`config.mk`:
```
export PLATFORM = asap7
export DESIGN_NAME = alu_sequencer
export DESIGN_NICKNAME = d
export VERILOG_FILES = /design/src/rtl/alu_sequencer.sv
export SDC_FILE = /design/constraint.sdc
export NUM_CORES = 1
export LEC_CHECK = 0
export BUFFER_PORTS_ARGS = -buffer_cell BUFx4_ASAP7_75t_R
export CAP_MARGIN = 20
export CORE_MARGIN = 1.5
export CORE_UTILIZATION = 51
export CORNER = TC
export CTS_BUF_LIST = BUFx16f_ASAP7_75t_R
export DETAILED_ROUTE_END_ITERATION = 16
export GPL_TIMING_DRIVEN = 1
export PLACE_DENSITY = 0.86
export SLEW_MARGIN = 20
export SYNTH_ARGS = -nofsm -noshare
export SYNTH_HDL_FRONTEND = slang
export SYNTH_SLANG_ARGS = --single-unit
```
`constraint.sdc`:
```
# times in ps, capacitances in fF
create_clock -name clk -period 650 [get_ports clk]
set_input_delay 97.5 -clock clk [delete_from_list [all_inputs] [get_ports clk]]
set_output_delay 97.5 -clock clk [all_outputs]
set_load 5 [all_outputs]
```
`src/rtl/alu_sequencer.sv`:
```
// alu_sequencer: control FSM for a two-operand ALU datapath.
// Ports: clk, rst_n (async low) | start, op_in, data_valid, abort in
//   | data_ready, ld_a, ld_b, ld_r, alu_op, busy, done, op_count out.
// Option: define ALU_SEQ_OPCNT_EN to build the saturating op_count;
//   otherwise op_count is tied to zero and has no flops.
module alu_sequencer #(
   parameter int EXEC_CYCLES = 1,
   parameter int OP_W        = 3
) (
   input  logic            clk,
   input  logic            rst_n,
   input  logic            start,
   input  logic [OP_W-1:0] op_in,
   input  logic            data_valid,
   input  logic            abort,
   output logic            data_ready,
   output logic            ld_a,
   output logic            ld_b,
   output logic            ld_r,
   output logic [OP_W-1:0] alu_op,
   output logic            busy,
   output logic            done,
   output logic [15:0]     op_count
);

   typedef enum logic [2:0] {
      S_IDLE,
      S_WAIT_A,
      S_WAIT_B,
      S_EXEC,
      S_WRITE,
      S_DONE
   } state_t;

   localparam logic [3:0] EXEC_LOAD = 4'(EXEC_CYCLES - 1);

   state_t            r_state;
   state_t            w_next;
   logic [3:0]        r_cnt;
   logic [3:0]        w_cnt_nxt;
   logic [OP_W-1:0]   r_alu_op;
   logic              w_rdy;
   logic              w_ld_a;
   logic              w_ld_b;
   logic              w_ld_r;
   logic              w_done;
   logic              w_capture;

   always_ff @(posedge clk or negedge rst_n) begin
      if (!rst_n) begin
         r_state  <= S_IDLE;
         r_cnt    <= '0;
         r_alu_op <= '0;
      end else begin
         r_state <= w_next;
         r_cnt   <= w_cnt_nxt;
         if (w_capture)
            r_alu_op <= op_in;
      end
   end

   // ld_a/ld_b follow data_valid combinationally, so an operand
   // offered in the same cycle as abort is still latched.
   always_comb begin
      w_next    = r_state;
      w_cnt_nxt = r_cnt;
      w_rdy     = 1'b0;
      w_ld_a    = 1'b0;
      w_ld_b    = 1'b0;
      w_ld_r    = 1'b0;
      w_done    = 1'b0;
      w_capture = 1'b0;
      unique case (r_state)
         S_IDLE: begin
            if (start) begin
               w_next    = S_WAIT_A;
               w_capture = 1'b1;
            end
         end
         S_WAIT_A: begin
            w_rdy  = 1'b1;
            w_ld_a = data_valid;
            if (abort)
               w_next = S_IDLE;
            else if (data_valid)
               w_next = S_WAIT_B;
         end
         S_WAIT_B: begin
            w_rdy  = 1'b1;
            w_ld_b = data_valid;
            if (abort) begin
               w_next = S_IDLE;
            end else if (data_valid) begin
               w_next    = S_EXEC;
               w_cnt_nxt = EXEC_LOAD;
            end
         end
         S_EXEC: begin
            if (abort)
               w_next = S_IDLE;
            else if (r_cnt == 4'd0)
               w_next = S_WRITE;
            else
               w_cnt_nxt = r_cnt - 4'd1;
         end
         S_WRITE: begin
            w_ld_r = 1'b1;
            w_next = S_DONE;
         end
         S_DONE: begin
            w_done = 1'b1;
            w_next = S_IDLE;
         end
         default: w_next = S_IDLE;
      endcase
   end

   assign data_ready = w_rdy;
   assign ld_a       = w_ld_a;
   assign ld_b       = w_ld_b;
   assign ld_r       = w_ld_r;
   assign done       = w_done;
   assign alu_op     = r_alu_op;
   assign busy       = (r_state != S_IDLE);

`ifdef ALU_SEQ_OPCNT_EN
   logic [15:0] r_op_count;

   always_ff @(posedge clk or negedge rst_n) begin
      if (!rst_n)
         r_op_count <= '0;
      else if (w_done && (r_op_count != 16'hFFFF))
         r_op_count <= r_op_count + 16'd1;
   end

   assign op_count = r_op_count;
`else
   assign op_count = '0;
`endif

endmodule
```
-- Yosys cells after proc, flatten, opt, wreduce, memory -nomap -nowiden
Index checks and enable logic that the tools add are counted.
- bits in registers: 10
- bits in latches: 0
- bits in writable memories: 0
- memory bits (read-only): 0
- bits of input ports: 8
- output and inout port bits: 25
- word-level logic and storage cells: 44
- memories: 0
- add/subtract/negate cells: 1
- $mul: 0
- div/mod/pow operators: 0
- $lt $le $gt $ge: 0
- eq/ne operators: 13
- shift-type cells: 0
- mux-type cells: 20
- bitwise logic cells: 0
- reductions and logical operators: 7
- operator list (cell ; count):
    3-bit 2-to-1 mux ; 7
    4-bit 2-to-1 mux ; 4
    3-bit one-hot mux with 5 select lines ; 1
    2-bit inequality test, second input constant ; 5
    3-bit inequality test, second input constant ; 3
    4-bit one-hot mux with 2 select lines ; 1
    1-bit 2-to-1 mux ; 7
    3-bit by 2-bit equality test with 1-bit output, second input constant ; 2
    3-bit equality test, second input constant ; 2
    5-bit AND reduction ; 1
    4-bit zero test ; 1
    4-bit AND reduction ; 1
    4-bit by 1-bit subtractor with 4-bit output, second input constant ; 1
    3-bit by 1-bit equality test with 1-bit output, second input constant ; 1
    3-bit zero test ; 1
    3-bit nonzero test ; 1
    2-bit nonzero test ; 1
    2-bit OR reduction ; 1

-- Depth between registers and ports, before layout
Gate-level depths: netlist (run 1).
- depth in word-level cells: 4
- mapped depth: 5
- depth with buffers taken out: 4

-- Worst setup path after synthesis (run 1)
No wires, ideal clock.
- kind: flip-flop to output port
- from: register r_state[2]
- to: output ld_r
- arrival: 156.7 ps
- required time: 552.5 ps
- setup slack: 395.8 ps
- stages on the path, launching flop included: 3
- path buffers: 0
- cell sequence: DFFASRHQNx1 INVx1 AND3x1
- longest elaborated chain between the ends: 2
- RTL lines (what ; line ; text):
    start: declaration ; 37 ; state_t r_state;
    start signal: assignment ; 55 ; r_state <= w_next;
    3-bit equality test ; 73 ; unique case (r_state)
    1-bit 2-to-1 mux ; 73 ;
    end: declaration ; 19 ; output logic ld_r,
No other way between the ends.

-- Worst setup path in the final report (run 1)
- from: register r_state[0]
- to: output ld_a
- longest elaborated chain between the ends: 2
- RTL lines (what ; line ; text):
    3-bit by 1-bit equality test with 1-bit output ; 73 ;
    1-bit 2-to-1 mux ; 73 ;
    end: declaration ; 17 ; output logic ld_a,
No other way between the ends.

==> results.toml, run 1 <==
[min_path]
holdPathStages = 1
hp-class = "flip-flop to flip-flop"
min_from = "r_cnt[3]"
holdPathEnd = "r_cnt[3]"

[pwr]
fin_total_pwr_uw = 147
power_frac_comb_pct = 44.4
power_density_nw_per_um2 = 11300
leakagePower_uw = 0.00916
p_int_uw = 91.1
clockPowerShare_pct = 28.4
switching_share_pct = 38.1
peakVddDrop_mv = 3.28
netSwitchingPower_uw = 55.9
seq_power_share_pct = 27.2

[yosys]
yosys_warnings = 1
avgSynthCellArea_sq_um = 0.125
netlist_instances = 80
yosys.area.top_type = "DFFASRHQNx1"
synth_common_cells = "16 x BUFx2, 10 x DFFASRHQNx1, 7 x AO21x1, 7 x INVx1"
yosysMostFrequentCell = "BUFx2"
async_flop_share_pct = 100
yosysUniqueCellTypes = 27
ys_seq_area_share_pct = 37.9
ys_seq_elements = 10
yosys-top-cells-area = "DFFASRHQNx1 38%, BUFx2 12%, AO21x1 6.1%"
synth_area_sq_um = 10.0
netlist.area_leader.share_pct = 37.9
ys.flop_type = "DFFASRHQNx1"

[routing]
drtIter0Drc = 4
routed-wl-m3_microns = 83
wl_per_cell_microns = 1.51
via_per_inst = 5.19
drtPass1Iterations = 2
drt-m2-wl_microns = 74
ant_nets = 0
dr_wl_m4_microns = 31
vias = 701
drc = 0
wirelength_microns = 204

[clock_network]
cts_made_buffers = 3
cts-root-buf = "BUFx16f"
clk_transition_reported_paths_ps = 8
htreeDepth = 1
cts_setup_buffers = 0
clkLatencyLatePin_ps = 35
tritoncts = "built"
ctsHoldBuffers = 0
post_cts_resized = 0
clock_path_buffers = 2
clock_sinks = 10

[cells_and_area]
fin_area_sq_um = 13.0
nFillCells = 92
syn_to_final_growth_pct = 30.0
fin_cells = 135
drive_gt1_share_pct = 28.6
nets = 114
diodes = 0
postLayoutCoreUtil_pct = 73.4

[worst_setup_path]
crit_chain = "INVx2 -> AND4x1 -> BUFx4"
reg2regPathDepth = 4
worstPathRequired_ps = 553
r2r_start = "r_state[2]"
cp_data_arrival_time_ps = 231
r2r_end = "r_state[1]"
crit_slowest_cell = "DFFASRHQNx1"
worstSetupEndpointType = "output port"
max_stage_delay_ps = 92
path_class = "flip-flop to output port"
path_max_fanout = 10
crit_path_start_kind = "flip-flop"
rrSetupSlack_ps = 398

[die]
rows = 15
ios = 33
fp.dieH_microns = 7.43
die_x_microns = 7.43
start_util_pct = 56.5
coreArea_sq_um = 17.7
dieArea_sq_um = 55.2

[global_routing]
grt_use_total_pct = 4.75
grt-ovfl-total = 0
grt_first_pass_wirelength_microns = 340
grt_max_degree = 11
grt_pass1_vias = 694

[timing]
tightest_slew_ps = 89.2
relSlewSlack_pct = 72.1
tns_ps = 0
rsz0062_at_grt = "no"
finalCritPeriodShare_pct = 50.5
timing.fmax_mhz = 3040
final_hold_viol_count = 0
slew_viol_final = 0
skew_ps = 1.25
finalCriticalPeriod_ps = 329
finalSetupViolations = 0

[placement]
gp_congestion = 0.510
numPortBuffers = 16
dpl-instance-area_sq_um = 12.0
dp_hpwl_microns = 158
placedCellCount = 131

[run_status]
outcome = "complete, no violations"

[flow_run]
max_cap_violations = 0
[worst max path at each step]
stage / endpoint / startpoint / cells after the start
finish: ld_a / r_state[0] / 3
global route: ld_a / r_state[0] / 3
CTS: ld_a / r_state[0] / 3
detailed placement: ld_a / r_state[0] / 3
global placement: busy / r_state[0] / 3
floorplan: ld_r / r_state[2] / 2
[layout by cell type, fill, tap and decap left out, types with 2 or more instances in the layout]
master,instances
OA211x2,2
NAND2x1,3
TIELOx1,16
NOR2x1,6
BUFx4,16
TIEHIx1,10
INVx1,7
AO21x1,7
AOI21x1,2
DFFASRHQNx1,10
INVx2,2
BUFx16f,3
AND3x1,6
AND4x1,3
[registers in the layout (all words and copies together), names as in the netlist]
| register | flops |
|---|---|
| r_cnt | 4 |
| r_state | 3 |
| alu_op | 3 |
[layer usage]
| metal | vias to the layer above | part of all wire, % | global-route usage (%) |
|---|---|---|---|
| M6 | 0 | 0 | 0 |
| M3 | 67 | 41 | 7.21 |
| M4 | 12 | 15 | 2.60 |
| M2 | 348 | 36 | 10.6 |
| M1 | 274 | - | - |
| M7 | - | 0 | 0 |
| M5 | 0 | 6.9 | 3.23 |
[area by class of cell]
class,count,area (sq um),share of cell area [%]
tap,30,0.875,6.73
clock inverter,1,0.0583,0.448
multi-input combinational,41,4.18,32.2
sequential,10,3.79,29.1
clock buffer,3,0.962,7.40
inverter,8,0.365,2.80
tie,26,1.14,8.74
timing repair buffer,16,1.63,12.6
[logic make-up after synthesis]
group	count (synthesis)	synth area share, %
buffers and inverters	27	19.4
AND/OR/NAND/NOR	24	22.2
AO/OA/AOI/OAI	15	16.5
flip-flops	10	37.9
XOR/XNOR	2	3.21
other	2	0.875
[power by group through the flow]
stage	Sequential [uW]	Combinational [uW]	Clock [uW]
5_1_grt	40.9	68.0	42.7
4_1_cts	40.0	65.4	41.9
3_5_place_dp	40.0	64.7	0
2_1_floorplan	34.5	57.5	0
6_report	39.9	65.3	41.8
3_3_place_gp	39.8	64.6	0
[per-stage QoR]
step | setup slack, ps | hold WS, ps
finish | 321 | 60.2
global route | 313 | 62.5
CTS | 323 | 60.2
detailed placement | 363 | 60.2
global placement | 364 | 59.7
floorplan | 396 | 56.6
[critical path, delay by kind of cell, from the launching register on]
family	cells	cell delay [ps]
buffers and inverters	2	66
flip-flops	1	92
AND/OR/NAND/NOR	1	37
No activity file was read; power rests on OpenSTA's default activity.
==> run 2, diff against run 1 <==
--- a/config.mk
+++ b/config.mk
@@ -8,12 +8,12 @@
 export BUFFER_PORTS_ARGS = -buffer_cell BUFx4_ASAP7_75t_R
 export CAP_MARGIN = 20
 export CORE_MARGIN = 1.5
-export CORE_UTILIZATION = 51
+export CORE_UTILIZATION = 43
 export CORNER = TC
 export CTS_BUF_LIST = BUFx16f_ASAP7_75t_R
 export DETAILED_ROUTE_END_ITERATION = 16
 export GPL_TIMING_DRIVEN = 1
-export PLACE_DENSITY = 0.86
+export PLACE_DENSITY = 0.78
 export SLEW_MARGIN = 20
 export SYNTH_ARGS = -nofsm -noshare
 export SYNTH_HDL_FRONTEND = slang
==> constraint.sdc (replaced) <==
# times in ps, capacitances in fF
create_clock -name clk -period 290 [get_ports clk]
set_input_delay 43.5 -clock clk [delete_from_list [all_inputs] [get_ports clk]]
set_output_delay 43.5 -clock clk [all_outputs]
set_load 5 [all_outputs]
==> run 2 against run 1 <==
Effect of this change:
- register-to-register slack got worse by 350 ps
- non-clock buffer count rose by 2
- die area rose by 11%
- first-iteration DRC count rose to 3.8 times the previous value
- combinational power rose by 130%
- flip-flop and latch count did not move
- worst setup slack got worse by 310 ps
- via count rose by 2.4%
==> results.toml, run 2 (synthesis results as in run 1) <==
[run_status]
outcome = "complete, no violations"

[clock_network]
cts_setup_buffers = 0
cts_made_buffers = 3
post_cts_resized = 0
cts-root-buf = "BUFx16f"
clkLatencyLatePin_ps = 34
clk_transition_reported_paths_ps = 8
htreeDepth = 1
ctsHoldBuffers = 0
clock_sinks = 10
clock_path_buffers = 2
tritoncts = "built"

[routing]
drtIter0Drc = 15
vias = 718
dr_wl_m4_microns = 24
via_per_inst = 5.09
wl_per_cell_microns = 1.35
ant_nets = 0
wirelength_microns = 190
drt-m2-wl_microns = 70
drc = 0
routed-wl-m3_microns = 81
drtPass1Iterations = 3

[die]
coreArea_sq_um = 22.1
dieArea_sq_um = 61.2
die_x_microns = 7.82
start_util_pct = 45.3
rows = 17
ios = 33
fp.dieH_microns = 7.82

[cells_and_area]
multi_input_area_sq_um = 4.18
nFillCells = 129
diodes = 0
postLayoutCoreUtil_pct = 60.3
final_cell_mix = "16 x TIELOx1, 16 x BUFx4, 10 x DFFASRHQNx1, 10 x TIEHIx1"
drive_gt1_share_pct = 29.9
regMostFlops = "r_cnt"
nets = 116
regArea_sq_um = 3.79
syn_to_final_growth_pct = 32.9
largest_reg_flops = 4

[global_routing]
grt-ovfl-total = 0
grt_pass1_vias = 681
grt_max_degree = 11
grt_use_total_pct = 4.01
grt_first_pass_wirelength_microns = 311

[worst_setup_path]
crit_chain = "INVx2 -> OR3x1 -> BUFx4"
path_buf_inv = 2
crit_slowest_cell = "DFFASRHQNx1"
path_max_fanout = 10
path_class = "flip-flop to output port"
max_stage_delay_ps = 92
worst_path_dominant_cell_family = "flip-flops"
cp_data_arrival_time_ps = 232
worstSetupEndpointType = "output port"
worstPathRequired_ps = 247
crit_path_start_kind = "flip-flop"

[timing]
final_hold_viol_count = 0
rsz0062_at_grt = "no"
skew_ps = 1.07
finalCriticalPeriod_ps = 275
finalSetupViolations = 0
tightest_slew_ps = 92.5
slew_viol_final = 0
postLayoutSetupSlackWorst_ps = 14.9
finalCritPeriodShare_pct = 94.9
tns_ps = 0
relSlewSlack_pct = 71.1
timing.fmax_mhz = 3630

[pwr]
leakagePower_uw = 0.00947
power_density_nw_per_um2 = 24900
peakVddDrop_mv = 10.9
fin_total_pwr_uw = 331

[flow_run]
max_cap_violations = 0

[placement]
post-place-ws_ps = 50.9
dp_hpwl_microns = 155
numPortBuffers = 16
gp_congestion = 0.501

[min_path]
hp-class = "input pin to asynchronous set/reset pin"
==> run 2: cell types whose count changed in the layout (fill, tap and decap cells not counted), sizes merged <==
cell  change
BUF       +2
==> run 2: cell type report <==
type / instances / share of cell area [%]
flip-flops and latches: 10 / 28.5
clock buffers: 3 / 7.24
repair buffers: 18 / 13.6
well taps: 34 / 7.46
multi-input cells: 41 / 31.5
clock inverters: 1 / 0.439
inverters: 8 / 2.74
tie cells: 26 / 8.55
==> run 2: routing by layer <==
metal | share of wire [%] | GRT usage, %
M2 | 37 | 8.69
M3 | 43 | 6.71
M4 | 13 | 2.27
M5 | 7.4 | 2.31
M6 | 0 | 0
M7 | 0 | 0
==> run 2: through the flow <==
stage | area [sq um] | hold slack [ps] | std cells
floorplan | 11.1 | 22.3 | 104
global route | 13.3 | 9.89 | 141
finish | 13.3 | 9.94 | 141
CTS | 13.3 | 9.87 | 141
global placement | 12.3 | 46.7 | 137
detailed placement | 12.3 | 47.2 | 137
==> run 2: worst paths after layout <==
| kind | startpoint | endpoint | slack, ps | cells after the start |
|---|---|---|---|---|
| worst min register to register | r_cnt[3] | r_cnt[3] | 60 | 1 |
| worst max register to register | r_cnt[2] | r_state[1] | 50 | 4 |
| worst max-delay path | r_state[0] | busy | 15 | 3 |
| min in group clk | op_in[1] | alu_op[1] | 40 | 2 |
| worst min-delay path | rst_n | r_cnt[2] | 10 | 1 |
| max in group asynchronous | rst_n | alu_op[1] | 267 | 1 |
==> run 2: power by group <==
| part | internal [uW] | switching (uW) | leakage [uW] |
|---|---|---|---|
| combinational | 72.4 | 80.5 | 0.00624 |
| clock | 72.2 | 20.3 | 0.00159 |
| sequential | 62.6 | 23.5 | 0.00164 |
| total | 207 | 124 | 0.00947 |
==> run 3, diff against run 2 <==
--- a/config.mk
+++ b/config.mk
@@ -8,12 +8,12 @@
 export BUFFER_PORTS_ARGS = -buffer_cell BUFx4_ASAP7_75t_R
 export CAP_MARGIN = 20
 export CORE_MARGIN = 1.5
-export CORE_UTILIZATION = 43
+export CORE_UTILIZATION = 31
 export CORNER = TC
 export CTS_BUF_LIST = BUFx16f_ASAP7_75t_R
 export DETAILED_ROUTE_END_ITERATION = 16
 export GPL_TIMING_DRIVEN = 1
-export PLACE_DENSITY = 0.78
+export PLACE_DENSITY = 0.6
 export SLEW_MARGIN = 20
 export SYNTH_ARGS = -nofsm -noshare
 export SYNTH_HDL_FRONTEND = slang
==> run 3 against run 2 <==
Effect of this change:
- worst setup slack gained 4.3 ps
- clock skew grew 0.18 ps
- clock-buffer cell count is the same
- die area grew 23%
- wire length grew 9.5%
==> results.toml, run 3 (synthesis results as in run 1) <==
[worst_setup_path]
path_max_fanout = 10
worstPathRequired_ps = 247
worstSetupEndpointType = "output port"
r2r_start = "r_cnt[1]"
reg2regPathDepth = 4
cp_data_arrival_time_ps = 227
rrSetupSlack_ps = 50
r2r_end = "r_state[1]"
crit_path_start_kind = "flip-flop"
path_class = "flip-flop to output port"

[routing]
drc = 0
drt-m2-wl_microns = 89
via_per_inst = 4.97
wirelength_microns = 208
dr_wl_m4_microns = 25
wl_per_cell_microns = 1.41
routed-wl-m3_microns = 77
ant_nets = 0
drtPass1Iterations = 2
vias = 736
drtIter0Drc = 12

[cells_and_area]
nets = 117
diodes = 0
largest_reg_flops = 4
final_cell_mix = "16 x TIELOx1, 16 x BUFx4, 10 x DFFASRHQNx1, 10 x TIEHIx1"
drive_gt1_share_pct = 30.6
fin_area_sq_um = 13.6
postLayoutCoreUtil_pct = 44.7
syn_to_final_growth_pct = 35.6
nFillCells = 174
regMostFlops = "r_cnt"

[die]
ios = 33
dieArea_sq_um = 75.3
fp.dieH_microns = 8.68
start_util_pct = 33.0
coreArea_sq_um = 30.3
die_x_microns = 8.68
rows = 20

[min_path]
hp-class = "input pin to asynchronous set/reset pin"

[timing]
relSlewSlack_pct = 73.6
final_hold_viol_count = 0
tightest_slew_ps = 84.6
skew_ps = 1.25
tns_ps = 0
finalCriticalPeriod_ps = 271
rsz0062_at_grt = "no"
timing.fmax_mhz = 3690
finalCritPeriodShare_pct = 93.4
finalSetupViolations = 0
fin_hold_ws_ps = 9.21
slew_viol_final = 0

[clock_network]
clock_sinks = 10
cts_setup_buffers = 0
tritoncts = "built"
clk_transition_reported_paths_ps = 8
clock_path_buffers = 2
cts_made_buffers = 3
post_cts_resized = 0
htreeDepth = 1
cts-root-buf = "BUFx16f"
ctsHoldBuffers = 0
clkLatencyLatePin_ps = 35

[pwr]
peakVddDrop_mv = 11.3
leakagePower_uw = 0.00957
power_density_nw_per_um2 = 24800

[global_routing]
grt_use_total_pct = 3.50
grt_first_pass_wirelength_microns = 349
grt_max_degree = 11
grt-ovfl-total = 0
grt_pass1_vias = 693

[flow_run]
max_cap_violations = 0

[placement]
gp_congestion = 0.511
dp_hpwl_microns = 168
numPortBuffers = 16
dpl-instance-area_sq_um = 12.5

[run_status]
outcome = "complete, no violations"
run 3: per-layer routing:
metal  global-route usage (%)  part of all wire (%)  up-vias
M7                          0                     0        -
M6                          0                     0        0
M5                       2.22                   7.7        0
M4                       1.86                    12       13
M3                       5.49                    37       59
M2                       7.92                    43      384
M1                          -                     -      280
run 3: critical path, stage by stage, from the launching register on:
cell and delay [ps]:
DFFASRHQNx1 89, INVx1 32, OR3x1 38, BUFx4 33
run 3: through the flow:
step	worst slack [ps]	cells	total power, uW
6_report	19.1	148	337
5_1_grt	12.8	148	348
4_1_cts	19.3	148	338
3_5_place_dp	51.5	144	243
3_3_place_gp	55.3	144	243
2_1_floorplan	54.5	104	206
run 3: how the worst max path moves through the flow:
stage	from	to	slack, ps	cells past startpoint
final	r_state[1]	busy	19	3
after global routing	r_state[1]	busy	13	3
after CTS	r_state[1]	busy	19	3
after detailed placement	r_cnt[1]	r_state[1]	51	4
after global placement	r_cnt[1]	r_state[1]	55	4
after floorplan	r_cnt[0]	r_state[1]	54	5
run 3: where the power goes:
group / leakage, uW / internal [uW] / total, uW / switching [uW]
Combinational: 0.00635 / 74.8 / 160 / 85.6
Clock: 0.00159 / 72.2 / 93.2 / 21.0
Sequential: 0.00164 / 62.6 / 83.2 / 20.6
Total: 0.00957 / 210 / 337 / 127
run 3: cell type report:
| type | count | area, sq um | share of cell area [%] |
|---|---|---|---|
| tap | 40 | 1.17 | 8.60 |
| clock inverter | 1 | 0.0583 | 0.430 |
| tie | 26 | 1.14 | 8.39 |
| inverter | 8 | 0.365 | 2.69 |
| sequential | 10 | 3.79 | 28.0 |
| clock buffer | 3 | 0.962 | 7.10 |
| multi-input combinational | 41 | 4.18 | 30.9 |
| timing repair buffer | 19 | 1.90 | 14.0 |
